## src/rtl/mem_bridge_pkg.sv

```systemverilog
// Shared types for the CPU-to-SRAM wait-state bridge.
package mem_bridge_pkg;

  typedef enum logic [2:0] {
    IDLE,
    WAIT,
    ACCESS,
    CAPTURE,
    RESP
  } state_t;

  typedef enum logic {
    OP_RD,
    OP_WR
  } op_t;

endpackage

```

## src/rtl/mem_wait_bridge.sv

```systemverilog
// Bridges the CPU read/write/resp handshake onto a 1-cycle-latency single-port SRAM,
// inserting WAIT_CYCLES idle cycles before each access and flagging illegal requests.
module mem_wait_bridge
  import mem_bridge_pkg::*;
#(
  parameter int unsigned ADDR_WIDTH  = 14,
  parameter int unsigned WAIT_CYCLES = 2
) (
  input  logic                  clk,
  input  logic                  rst_n,
  input  logic                  mem_read,
  input  logic                  mem_write,
  input  logic [3:0]            mem_byte_enable,
  input  logic [31:0]           mem_address,
  input  logic [31:0]           mem_wdata,
  output logic                  mem_resp,
  output logic [31:0]           mem_rdata,
  output logic                  mem_err,
  output logic                  sram_cs,
  output logic                  sram_we,
  output logic [3:0]            sram_wmask,
  output logic [ADDR_WIDTH-1:0] sram_addr,
  output logic [31:0]           sram_wdata,
  input  logic [31:0]           sram_rdata
);

  localparam logic [3:0] WAIT_LAST = (WAIT_CYCLES > 0) ? 4'(WAIT_CYCLES - 1) : 4'd0;

  state_t                  state_q, state_d;
  logic [3:0]              cnt_q, cnt_d;
  op_t                     op_q, op_d;
  logic                    oor_q, oor_d;
  logic                    err_q, err_d;
  logic [ADDR_WIDTH-1:0]   addr_q, addr_d;
  logic [3:0]              be_q, be_d;
  logic [31:0]             wdata_q, wdata_d;
  logic [31:0]             rdata_q, rdata_d;

  logic                    req;
  logic                    req_oor;
  logic                    addr_lsb_unused;

  assign req             = mem_read | mem_write;
  assign req_oor         = |mem_address[31:ADDR_WIDTH+2];
  assign addr_lsb_unused = ^mem_address[1:0];

  always_comb begin
    state_d    = state_q;
    cnt_d      = cnt_q;
    op_d       = op_q;
    oor_d      = oor_q;
    err_d      = err_q;
    addr_d     = addr_q;
    be_d       = be_q;
    wdata_d    = wdata_q;
    rdata_d    = rdata_q;
    mem_resp   = 1'b0;
    mem_rdata  = '0;
    mem_err    = 1'b0;
    sram_cs    = 1'b0;
    sram_we    = 1'b0;
    sram_wmask = '0;
    sram_addr  = '0;
    sram_wdata = '0;

    case (state_q)
      IDLE: begin
        if (req) begin
          addr_d  = mem_address[ADDR_WIDTH+1:2];
          be_d    = mem_byte_enable;
          wdata_d = mem_wdata;
          op_d    = mem_write ? OP_WR : OP_RD;
          oor_d   = req_oor;
          err_d   = req_oor | (mem_read & mem_write);
          // Cleared here so a write or out-of-range response returns zero data.
          rdata_d = '0;
          cnt_d   = '0;
          state_d = (WAIT_CYCLES > 0) ? WAIT : ACCESS;
        end
      end
      WAIT: begin
        if (cnt_q == WAIT_LAST) begin
          cnt_d   = '0;
          state_d = ACCESS;
        end else begin
          cnt_d = cnt_q + 4'd1;
        end
      end
      ACCESS: begin
        // Out-of-range requests still walk through ACCESS to keep timing identical.
        if (!oor_q) begin
          sram_cs   = 1'b1;
          sram_addr = addr_q;
          if (op_q == OP_WR) begin
            sram_we    = 1'b1;
            sram_wmask = be_q;
            sram_wdata = wdata_q;
          end
        end
        state_d = (op_q == OP_WR) ? RESP : CAPTURE;
      end
      CAPTURE: begin
        if (!oor_q) rdata_d = sram_rdata;
        state_d = RESP;
      end
      RESP: begin
        mem_resp  = 1'b1;
        mem_rdata = rdata_q;
        mem_err   = err_q;
        state_d   = IDLE;
      end
      default: state_d = IDLE;
    endcase
  end

  always_ff @(posedge clk) begin
    if (!rst_n) begin
      state_q <= IDLE;
      cnt_q   <= '0;
      op_q    <= OP_RD;
      oor_q   <= 1'b0;
      err_q   <= 1'b0;
      addr_q  <= '0;
      be_q    <= '0;
      wdata_q <= '0;
      rdata_q <= '0;
    end else begin
      state_q <= state_d;
      cnt_q   <= cnt_d;
      op_q    <= op_d;
      oor_q   <= oor_d;
      err_q   <= err_d;
      addr_q  <= addr_d;
      be_q    <= be_d;
      wdata_q <= wdata_d;
      rdata_q <= rdata_d;
    end
  end

endmodule

```

## config.mk

```make
export PLATFORM = asap7
export DESIGN_NAME = mem_wait_bridge
export DESIGN_NICKNAME = d
export VERILOG_FILES = /design/src/rtl/mem_bridge_pkg.sv /design/src/rtl/mem_wait_bridge.sv
export SDC_FILE = /design/constraint.sdc
export NUM_CORES = 1
export LEC_CHECK = 0
export BUFFER_PORTS_ARGS = -buffer_cell BUFx2_ASAP7_75t_R
export CELL_PAD_IN_SITES_DETAIL_PLACEMENT = 0
export CELL_PAD_IN_SITES_GLOBAL_PLACEMENT = 2
export CORE_MARGIN = 1
export CORE_UTILIZATION = 33
export CORNER = TC
export CTS_BUF_LIST = BUFx4_ASAP7_75t_R BUFx8_ASAP7_75t_R BUFx16f_ASAP7_75t_R
export DETAILED_ROUTE_END_ITERATION = 6
export PLACE_DENSITY_LB_ADDON = 0.2
export SLEW_MARGIN = 0
export SYNTH_ARGS = -nofsm -noshare
export SYNTH_HDL_FRONTEND = slang
export SYNTH_SLANG_ARGS = --single-unit
```

## constraint.sdc

```tcl
# times in ps, capacitances in fF
create_clock -name clk -period 714 [get_ports clk]
set_input_delay 107.1 -clock clk [delete_from_list [all_inputs] [get_ports clk]]
set_output_delay 107.1 -clock clk [all_outputs]
set_load 0.5 [all_outputs]
```

==> results of run 1 <==
[power breakdown]
part / internal (uW) / total, uW / switching [uW]
clock network: 32.5 / 83.6 / 51.1
registers: 195 / 221 / 26.2
logic: 55.5 / 115 / 59.4
total: 283 / 419 / 137
[cells by family after synthesis]
| group | after synthesis | share of synthesized area (%) |
|---|---|---|
| flops | 92 | 44.5 |
| simple gates | 165 | 27.3 |
| buf+inv | 82 | 9.33 |
| compound gates | 99 | 18.9 |
[worst paths after layout]
| check | from | end | slack (ps) | depth (start not counted) |
|---|---|---|---|---|
| min reg2reg | rdata_q[16] | rdata_q[16] | 71 | 2 |
| min | sram_rdata[10] | rdata_q[10] | 58 | 2 |
| max | state_q[0] | sram_wmask[2] | 170 | 6 |
| max reg2reg | state_q[0] | cnt_q[0] | 392 | 5 |
[cell type report]
type                       count  area, um^2  area share [%]
tap                           98        2.86            3.80
clock buffer                  12        1.22            1.63
sequential                    92        26.8            35.7
timing repair buffer         191        14.1            18.8
clock inverter                 4       0.306           0.408
inverter                      44        1.95            2.60
multi-input combinational    264        27.8            37.1
[worst reg2reg max path, stage by stage (launching register included)]
cell and delay (ps):
DFFHQNx1_ASAP7_75t_R 82, AND3x4_ASAP7_75t_R 47, OAI21x1_ASAP7_75t_R 12, BUFx6f_ASAP7_75t_R 56, AND3x1_ASAP7_75t_R 90, OA21x2_ASAP7_75t_R 22
[Yosys cell counts, types with 2 or more instances]
cell,number
DFFHQNx1_ASAP7_75t_R,92
NOR2x1_ASAP7_75t_R,58
OA211x2_ASAP7_75t_R,54
NAND2x1_ASAP7_75t_R,52
INVx1_ASAP7_75t_R,42
AO32x1_ASAP7_75t_R,32
BUFx2_ASAP7_75t_R,32
NOR2x2_ASAP7_75t_R,29
OA21x2_ASAP7_75t_R,7
AND2x2_ASAP7_75t_R,5
OR4x1_ASAP7_75t_R,5
AND3x1_ASAP7_75t_R,4
BUFx12f_ASAP7_75t_R,4
AND4x1_ASAP7_75t_R,3
AO21x1_ASAP7_75t_R,3
OR2x2_ASAP7_75t_R,3
OR5x1_ASAP7_75t_R,3
BUFx6f_ASAP7_75t_R,2
INVx2_ASAP7_75t_R,2
[per-stage QoR]
stage | cells | setup WS, ps | area (um^2)
detailed placement | 689 | 242 | 73.6
CTS | 705 | 167 | 75.1
finish | 705 | 170 | 75.1
global route | 705 | 147 | 75.1
floorplan | 438 | 375 | 60.3
global placement | 689 | 240 | 73.6
[sequential cells by signal (all words and copies together), names as in the netlist]
register	count
addr_q	14
be_q	4
cnt_q	4
err_q	1
oor_q	1
op_q	1
rdata_q	32
state_q	3
wdata_q	32
[layer usage]
metal | vias up | track usage [%]
M1 | 1815 | -
M2 | 2272 | 16.0
M3 | 294 | 11.4
M4 | 104 | 3.62
M5 | 0 | 4.27
M6 | 0 | 0
M7 | - | 0
==> results.cfg, run 1 <==
[cells_and_area]
areaGrowthSynthToFinish_pct = 24.6
drive_gt1_share_pct = 50.7
most-common-layout-cells = BUFx2_ASAP7_75t_R (187), DFFHQNx1_ASAP7_75t_R (92), NOR2x1_ASAP7_75t_R (58)
finish.utilization_pct = 42.2
total_inserted_antenna_cells = 0
layout.filler_cells = 891
mostFrequentLayoutCell = BUFx2_ASAP7_75t_R
numnets_final = 706

[clock_tree]
clock_sink_count = 92
worst_setup_hold_path_clk_slew_ps = 27
post_cts_repair_setup_buffers = 0
hold_buffers = 0
cts.root.buffer_cell = BUFx4_ASAP7_75t_R
cts_tree = done
cts_max_level = 3
clkLatencyLatePin_ps = 65
cts-buffers-inserted = 9
post_cts_resized = 0
cts_max_path_buffers = 2

[timing]
achievable-frequency_mhz = 1840
setup_violations = 0
finalHoldViolCount = 0
finalCritPeriodShare_pct = 76.1
fin_tns_setup_ps = 0
max-slew-margin-rel_pct = 34.0
hold-worst-slack_ps = 58.4
rsz0062_at_grt = false
report.final.slew_viol_count = 0
worst-slew-pin-transition_ps = 211
final_critical_period_ps = 544
clock_skew_ps = 4.33

[global_routing]
gr-total-overflow = 0
grt_usage_pct = 7.07
grt_start_max_net_pins = 106
number_of_global_route_vias_before_repair = 4418
wire_length_of_the_first_global_routing_pass_mm = 2.21

[detailed_routing]
initialDrtViolationCount = 151
route.m4.wl_um = 153
wl_m3_um = 542
drt_wl_total_mm = 1.38
highest-signal-layer = M5
detail_route.drc_violations = 0
first_pass_iters = 3
antenna_violating_nets_left = 0
vias_after_detailed_routing = 4485
detail_route.wirelength.m2_um = 567
wire_per_inst_um = 1.96
drt-vias-per-instance = 6.36

[setup_path]
setup.worst_path.end_class = output pin
worst-setup-path-type = flip-flop to output pin
slowest_stage = OR4x1_ASAP7_75t_R
critPathRequiredTime_ps = 607
critPathBufInv = 3
sort_of_element_at_the_start_of_the_critical_path = flip-flop
worstPathArrival_ps = 437
cp_max_fo = 37
critical_path.cell_chain = INVx2, OR4x1, OR2x2, BUFx6f, NOR2x2, BUFx2
cp_slowest_stage_delay_ps = 101
crit_family = simple AND/OR/NAND/NOR gates

[synth]
yosysSeqAreaShare_pct = 44.5
netlist_top_cells_area = DFFHQNx1_ASAP7_75t_R (44%), OA211x2_ASAP7_75t_R (10%), NOR2x1_ASAP7_75t_R (8.4%)
yosys.area.top_type = DFFHQNx1_ASAP7_75t_R
synthArstFlopShare_pct = 0
area_of_the_mapped_netlist_um2 = 60.3
yosys_register_bits = 92
post_synth.cell_area_avg_um2 = 0.138
synth-main-ff-cell = DFFHQNx1_ASAP7_75t_R
synthDistinctLibCells = 25
post_synth_inst_count = 438
mappedNetlistNets = 542
synthesis.yosys.warnings = 1
synth_top_area_share_pct = 44.5

[power]
total_power_uw = 419
total_leakage_power_uw = 0.0642
total_power_per_unit_cell_area_nw_per_um2 = 5580
peakVddDrop_mv = 1.66

[job]
max-cap-violations = 0

[die]
initial_utilization_pct = 33.9
die_area_um2 = 241
ioPinCount = 190
chipWidth_um = 15.5
core_area_um2 = 178
std_cell_rows = 49
vertical_die_dimension_um = 15.5

[placement]
input_output_buffers = 187
place.detailed.hpwl_um = 968
last_weighted_congestion_value_of_the_routability_driven_placer = 0.565

[status]
run_status = complete, no violations

[hold_path]
hold_path_class = primary input to flip-flop
Note: power is estimated with default switching activity, not from simulation.
==> run 2: changes to the inputs <==
--- a/config.mk
+++ b/config.mk
@@ -5,11 +5,12 @@
 export SDC_FILE = /design/constraint.sdc
 export NUM_CORES = 1
 export LEC_CHECK = 0
+export ABC_AREA = 1
 export BUFFER_PORTS_ARGS = -buffer_cell BUFx2_ASAP7_75t_R
 export CELL_PAD_IN_SITES_DETAIL_PLACEMENT = 0
 export CELL_PAD_IN_SITES_GLOBAL_PLACEMENT = 2
 export CORE_MARGIN = 1
-export CORE_UTILIZATION = 33
+export CORE_UTILIZATION = 29
 export CORNER = TC
 export CTS_BUF_LIST = BUFx4_ASAP7_75t_R BUFx8_ASAP7_75t_R BUFx16f_ASAP7_75t_R
 export DETAILED_ROUTE_END_ITERATION = 6
==> constraint.sdc (replaced) <==
# times in ps, capacitances in fF
create_clock -name clk -period 440 [get_ports clk]
set_input_delay 66 -clock clk [delete_from_list [all_inputs] [get_ports clk]]
set_output_delay 66 -clock clk [all_outputs]
set_load 0.5 [all_outputs]
==> run 2 against run 1 <==
  * Worst hold slack worse by 42 ps
  * Die area grew 30%
  * Sequential share of layout area fell by 5.0 points
  * Critical path depth up 1
  * Flip-flop and latch count stayed put
  * Cell count up 15%
  * Synthesized cell count increased by 19%
  * Wire length up 15%
  * Count of clock-buffer cells in the layout down 3
  * Combinational power grew 78%
==> results.cfg, run 2 <==
[die]
chipWidth_um = 17.7
ioPinCount = 190
std_cell_rows = 57
vertical_die_dimension_um = 17.7
die_area_um2 = 313
initial_utilization_pct = 29.6
core_area_um2 = 241

[detailed_routing]
wire_per_inst_um = 1.96
wl_m3_um = 663
antenna_violating_nets_left = 0
drt_wl_total_mm = 1.59
detail_route.drc_violations = 0
first_pass_iters = 2
detail_route.wirelength.m2_um = 630
initialDrtViolationCount = 43
route.m4.wl_um = 201
vias_after_detailed_routing = 4888
drt-vias-per-instance = 6.04

[timing]
finalHoldViolCount = 0
final_critical_period_ps = 413
fin_tns_setup_ps = 0
setup_violations = 0
clock_skew_ps = 4.54
achievable-frequency_mhz = 2420
finalCritPeriodShare_pct = 93.8
report.final.slew_viol_count = 0
rsz0062_at_grt = false
worst-slew-pin-transition_ps = 188
max-slew-margin-rel_pct = 41.4

[placement]
last_weighted_congestion_value_of_the_routability_driven_placer = 0.516
place.detailed.hpwl_mm = 1.19
input_output_buffers = 187
post-place-cells = 794

[power]
total_power_uw = 698
peakVddDrop_mv = 1.78
total_leakage_power_uw = 0.0776
total_power_per_unit_cell_area_nw_per_um2 = 7990

[clock_tree]
cts_max_level = 3
cts.root.buffer_cell = BUFx4_ASAP7_75t_R
hold_buffers = 0
cts-buffers-inserted = 9
cts_tree = done
clkLatencyLatePin_ps = 66
cts_max_path_buffers = 2
clock_sink_count = 92
worst_setup_hold_path_clk_slew_ps = 31
post_cts_repair_setup_buffers = 0
post_cts_resized = 0

[cells_and_area]
layout_top_registers = rdata_q (32), wdata_q (32), addr_q (14)
drive_gt1_share_pct = 49.6
final-instance-count-excl-fill = 809
areaGrowthSynthToFinish_pct = 22.2
total_inserted_antenna_cells = 0
numnets_final = 795
most-common-layout-cells = BUFx2_ASAP7_75t_R (187), DFFHQNx1_ASAP7_75t_R (92), AOI21x1_ASAP7_75t_R (88)
mostFrequentLayoutCell = BUFx2_ASAP7_75t_R
finish.utilization_pct = 36.2

[global_routing]
grt_busiest_layer = M2
number_of_global_route_vias_before_repair = 4931
use_m4_pct = 4.06
grt_start_max_net_pins = 47
gr-total-overflow = 0
grt_use_m2_pct = 13.9
wire_length_of_the_first_global_routing_pass_mm = 2.56
grt_usage_pct = 6.30
grt_use_m3_pct = 10.5

[setup_path]
setup.worst_path.end_class = output pin
cp_max_fo = 9
worstPathArrival_ps = 347
cp_slowest_stage_delay_ps = 70
slowest_stage = DFFHQNx1_ASAP7_75t_R
r2r_cells = 6
sort_of_element_at_the_start_of_the_critical_path = flip-flop
critical_path.cell_chain = INVx2, NOR2x2, AND3x1, NAND2x2, BUFx3, NOR2x1, BUFx2
worst-setup-path-type = flip-flop to output pin
critPathRequiredTime_ps = 374

[synth]
post_synth.cell_area_avg_um2 = 0.137
mappedNetlistNets = 626
yosys.area.top_type = DFFHQNx1_ASAP7_75t_R
yosysSeqAreaShare_pct = 37.6
synthDistinctLibCells = 27
yosys_register_bits = 92
post_synth_inst_count = 522
synth-main-ff-cell = DFFHQNx1_ASAP7_75t_R
synthArstFlopShare_pct = 0
area_of_the_mapped_netlist_um2 = 71.4
synth_top_area_share_pct = 37.6
yosys.cell_count.top_type = DFFHQNx1_ASAP7_75t_R
netlist_top_cells_area = DFFHQNx1_ASAP7_75t_R (38%), AOI21x1_ASAP7_75t_R (14%), NAND3x1_ASAP7_75t_R (7.6%)
synthTopCellsByCount = DFFHQNx1_ASAP7_75t_R (92), AOI21x1_ASAP7_75t_R (88), OA21x2_ASAP7_75t_R (53)
synthesis.yosys.warnings = 1

[job]
max-cap-violations = 0

[status]
run_status = complete, no violations

[hold_path]
hold_path_class = primary input to flip-flop
hold_path_depth = 2
-- run 2: cell types whose count changed after synthesis, sizes merged, moves of 3 or more --
| cell | delta |
|---|---|
| OR4 | -5 |
| OA21 | +46 |
| OR5 | -3 |
| AND2 | +33 |
| NOR2 | -17 |
| NAND3 | +35 |
| AND4 | -3 |
| OA211 | -53 |
| NAND2 | -9 |
| OR2 | -3 |
| AO32 | -32 |
| AOI21 | +87 |
| INV | +4 |
-- run 2: worst paths after layout --
check	startpoint	to	slack [ps]
max	state_q[2]	sram_wdata[21]	27
min	mem_wdata[19]	wdata_q[19]	17
max reg2reg	state_q[1]	rdata_q[23]	123
min reg2reg	cnt_q[3]	cnt_q[3]	70
-- run 2: layout make-up --
| type | instances | area [um^2] |
|---|---|---|
| Fill cell | 1175 | 154 |
| Timing Repair Buffer | 197 | 14.9 |
| Inverter | 48 | 2.22 |
| Clock buffer | 9 | 0.919 |
| Multi-Input combinational cell | 343 | 38.3 |
| Sequential cell | 92 | 26.8 |
| Clock inverter | 6 | 0.802 |
| Tap cell | 114 | 3.32 |
-- run 2: metrics by stage --
step	hold slack (ps)	worst slack, ps	cell area [um^2]
global placement	70.8	103	85.6
finish	16.9	27.4	87.3
CTS	13.3	22.4	87.3
detailed placement	71.5	102	85.6
floorplan	67.6	152	71.4
global route	9.15	10.3	87.3
-- run 2: routing by layer --
metal	share of wire [%]	up-vias
M6	0	0
M7	0	-
M3	42	282
M2	40	2493
M4	13	100
M5	5.8	2
M1	-	2011
-- run 2: critical path: cells and delay by family, from the launching register on --
| kind | cells | cell delay (ps) |
|---|---|---|
| buf+inv | 3 | 93 |
| simple gates | 4 | 111 |
| flops | 1 | 70 |
-- run 2: cells by family after synthesis --
logic type | synth area share [%]
AOI/OAI and AO/OA | 23.5
and+or+nand+nor | 29.9
DFF | 37.6
buffers and inverters | 8.82
xor gates and xnor gates | 0.225
-- run 2: report_power, final --
group          switching (uW)  internal [uW]  leakage [uW]
sequential               42.1            311        0.0206
combinational             121           84.0        0.0552
clock                    93.8           45.5       0.00180
==> run 3: changes to the inputs <==
--- a/config.mk
+++ b/config.mk
@@ -10,7 +10,7 @@
 export CELL_PAD_IN_SITES_DETAIL_PLACEMENT = 0
 export CELL_PAD_IN_SITES_GLOBAL_PLACEMENT = 2
 export CORE_MARGIN = 1
-export CORE_UTILIZATION = 29
+export CORE_UTILIZATION = 35
 export CORNER = TC
 export CTS_BUF_LIST = BUFx4_ASAP7_75t_R BUFx8_ASAP7_75t_R BUFx16f_ASAP7_75t_R
 export DETAILED_ROUTE_END_ITERATION = 6
==> constraint.sdc (replaced) <==
# times in ps, capacitances in fF
create_clock -name clk -period 500 [get_ports clk]
set_input_delay 25 -clock clk [delete_from_list [all_inputs] [get_ports clk]]
set_output_delay 25 -clock clk [all_outputs]
set_load 0.5 [all_outputs]
==> run 3 against run 2 <==
  * Cell count increased by 19%
  * Worst hold slack worse by 15 ps
  * Sequential share of layout area is 3.7 points lower
  * Setup slack improved by 69 ps
  * Register-to-register slack better by 52 ps
  * Sequential power down 12%
  * First-iteration DRC count is 120% higher
  * Clock skew shrank 0.22 ps
  * Largest power group unchanged
==> results.cfg, run 3 (synthesized netlist as in run 2, its figures left out) <==
[detailed_routing]
initialDrtViolationCount = 95
antenna_violating_nets_left = 0
vias_after_detailed_routing = 5554
drt-vias-per-instance = 5.77
first_pass_iters = 4
drt_wl_total_mm = 1.57
detail_route.drc_violations = 0
wire_per_inst_um = 1.63

[clock_tree]
clkLatencyLatePin_ps = 66
clock_sink_count = 92
cts.root.buffer_cell = BUFx4_ASAP7_75t_R
cts_tree = done
worst_setup_hold_path_clk_slew_ps = 30
hold_buffers = 160
post_cts_resized = 0
post_cts_repair_setup_buffers = 0
cts_max_path_buffers = 2
cts-buffers-inserted = 9
cts_max_level = 3

[die]
vertical_die_dimension_um = 16.3
std_cell_rows = 52
die_area_um2 = 265
ioPinCount = 190
chipWidth_um = 16.3
core_area_um2 = 200
initial_utilization_pct = 35.7

[timing]
setup_violations = 0
worst-slew-pin-transition_ps = 261
clock_skew_ps = 4.32
finalHoldViolCount = 0
report.final.slew_viol_count = 0
post_layout_worst_setup_margin_ps = 95.9
achievable-frequency_mhz = 2470
final_critical_period_ps = 404
fin_tns_setup_ps = 0
max-slew-margin-rel_pct = 18.6
finalCritPeriodShare_pct = 80.8
rsz0062_at_grt = false

[setup_path]
crit-reg2reg-capture = rdata_q[27]
sort_of_element_at_the_start_of_the_critical_path = flip-flop
cp_slowest_stage_delay_ps = 70
slowest_stage = DFFHQNx1_ASAP7_75t_R
cp_max_fo = 13
worst-setup-path-type = flip-flop to output pin
worstPathArrival_ps = 379
setup.worst_path.end_class = output pin
cp.depth = 7
reg2reg_setup_slack_ps = 175
critPathLaunch = state_q[2]
crit_family = simple AND/OR/NAND/NOR gates
critPathRequiredTime_ps = 475
critPathCapture = sram_wdata[31]
reg2reg_from = state_q[1]
critPathBufInv = 3
critical_path.cell_chain = INVx2, NOR2x2, AND3x1, NAND2x2, BUFx3, NOR2x1, BUFx2
r2r_cells = 6

[power]
total_power_uw = 660
peakVddDrop_mv = 1.82
total_leakage_power_uw = 0.0888
total_power_per_unit_cell_area_nw_per_um2 = 6650

[placement]
post-place-cells = 781
last_weighted_congestion_value_of_the_routability_driven_placer = 0.529
input_output_buffers = 187
place.detailed.hpwl_mm = 1.10
post_place_worst_slack_ps = 173

[cells_and_area]
areaGrowthSynthToFinish_pct = 38.8
mostFrequentLayoutCell = BUFx2_ASAP7_75t_R
total_inserted_antenna_cells = 0
most-common-layout-cells = BUFx2_ASAP7_75t_R (353), DFFHQNx1_ASAP7_75t_R (92), AOI21x1_ASAP7_75t_R (88)
drive_gt1_share_pct = 59.3
final-instance-count-excl-fill = 963
layout_top_registers = rdata_q (32), wdata_q (32), addr_q (14)
numnets_final = 958

[global_routing]
number_of_global_route_vias_before_repair = 5799
grt_start_max_net_pins = 60
grt_usage_pct = 7.47
wire_length_of_the_first_global_routing_pass_mm = 2.60
gr-total-overflow = 0

[status]
run_status = complete, no violations

[hold_path]
hold_path_class = primary input to flip-flop
hold_path.startpoint = mem_read

[job]
max-cap-violations = 0
==> run 3: tightest hold or removal path: cells and delay by family <==
kind	cells	cell delay, ps
buf+inv	2	25
simple gates	2	25
compound gates	1	10
==> run 3: layout make-up <==
cell class,count,area [um^2]
flip-flops and latches,92,26.8
inverters,48,2.22
clock buffers,11,1.56
multi-input cells,343,38.3
well taps,104,3.03
repair buffers,360,26.6
fillers,1086,101
clock inverters,5,0.642
==> run 3: metrics by stage <==
stage | area [um^2] | utilization [%] | hold slack (ps)
2_1_floorplan | 71.4 | - | 34.8
3_3_place_gp | 84.9 | 42.4 | 52.4
3_5_place_dp | 84.9 | 42.4 | 52.4
4_1_cts | 98.7 | 49.3 | -20.8
5_1_grt | 99.2 | 49.5 | 0.264
6_report | 99.2 | 49.5 | 2.16
==> run 3: report_power, final <==
group,switching [uW],internal (uW),total (uW),leakage [uW]
logic,112,91.0,203,0.0656
clock network,82.1,64.6,147,0.00260
registers,36.3,274,310,0.0206
total,230,429,660,0.0888
==> run 3: layer usage <==
layer | vias to the layer above | track usage [%] | wire length, um
M1 | 2338 | - | -
M2 | 2836 | 15.8 | 612
M3 | 273 | 14.0 | 702
M4 | 107 | 4.00 | 164
M5 | 0 | 2.87 | 85
M6 | 0 | 0 | 0
M7 | - | 0 | 0
==> run 3: how the worst min path moves through the flow <==
stage,endpoint,cells after the start
5_1_grt,err_q,5
3_5_place_dp,be_q[2],2
2_1_floorplan,rdata_q[0],2
3_3_place_gp,wdata_q[28],2
4_1_cts,rdata_q[14],3
6_report,err_q,5
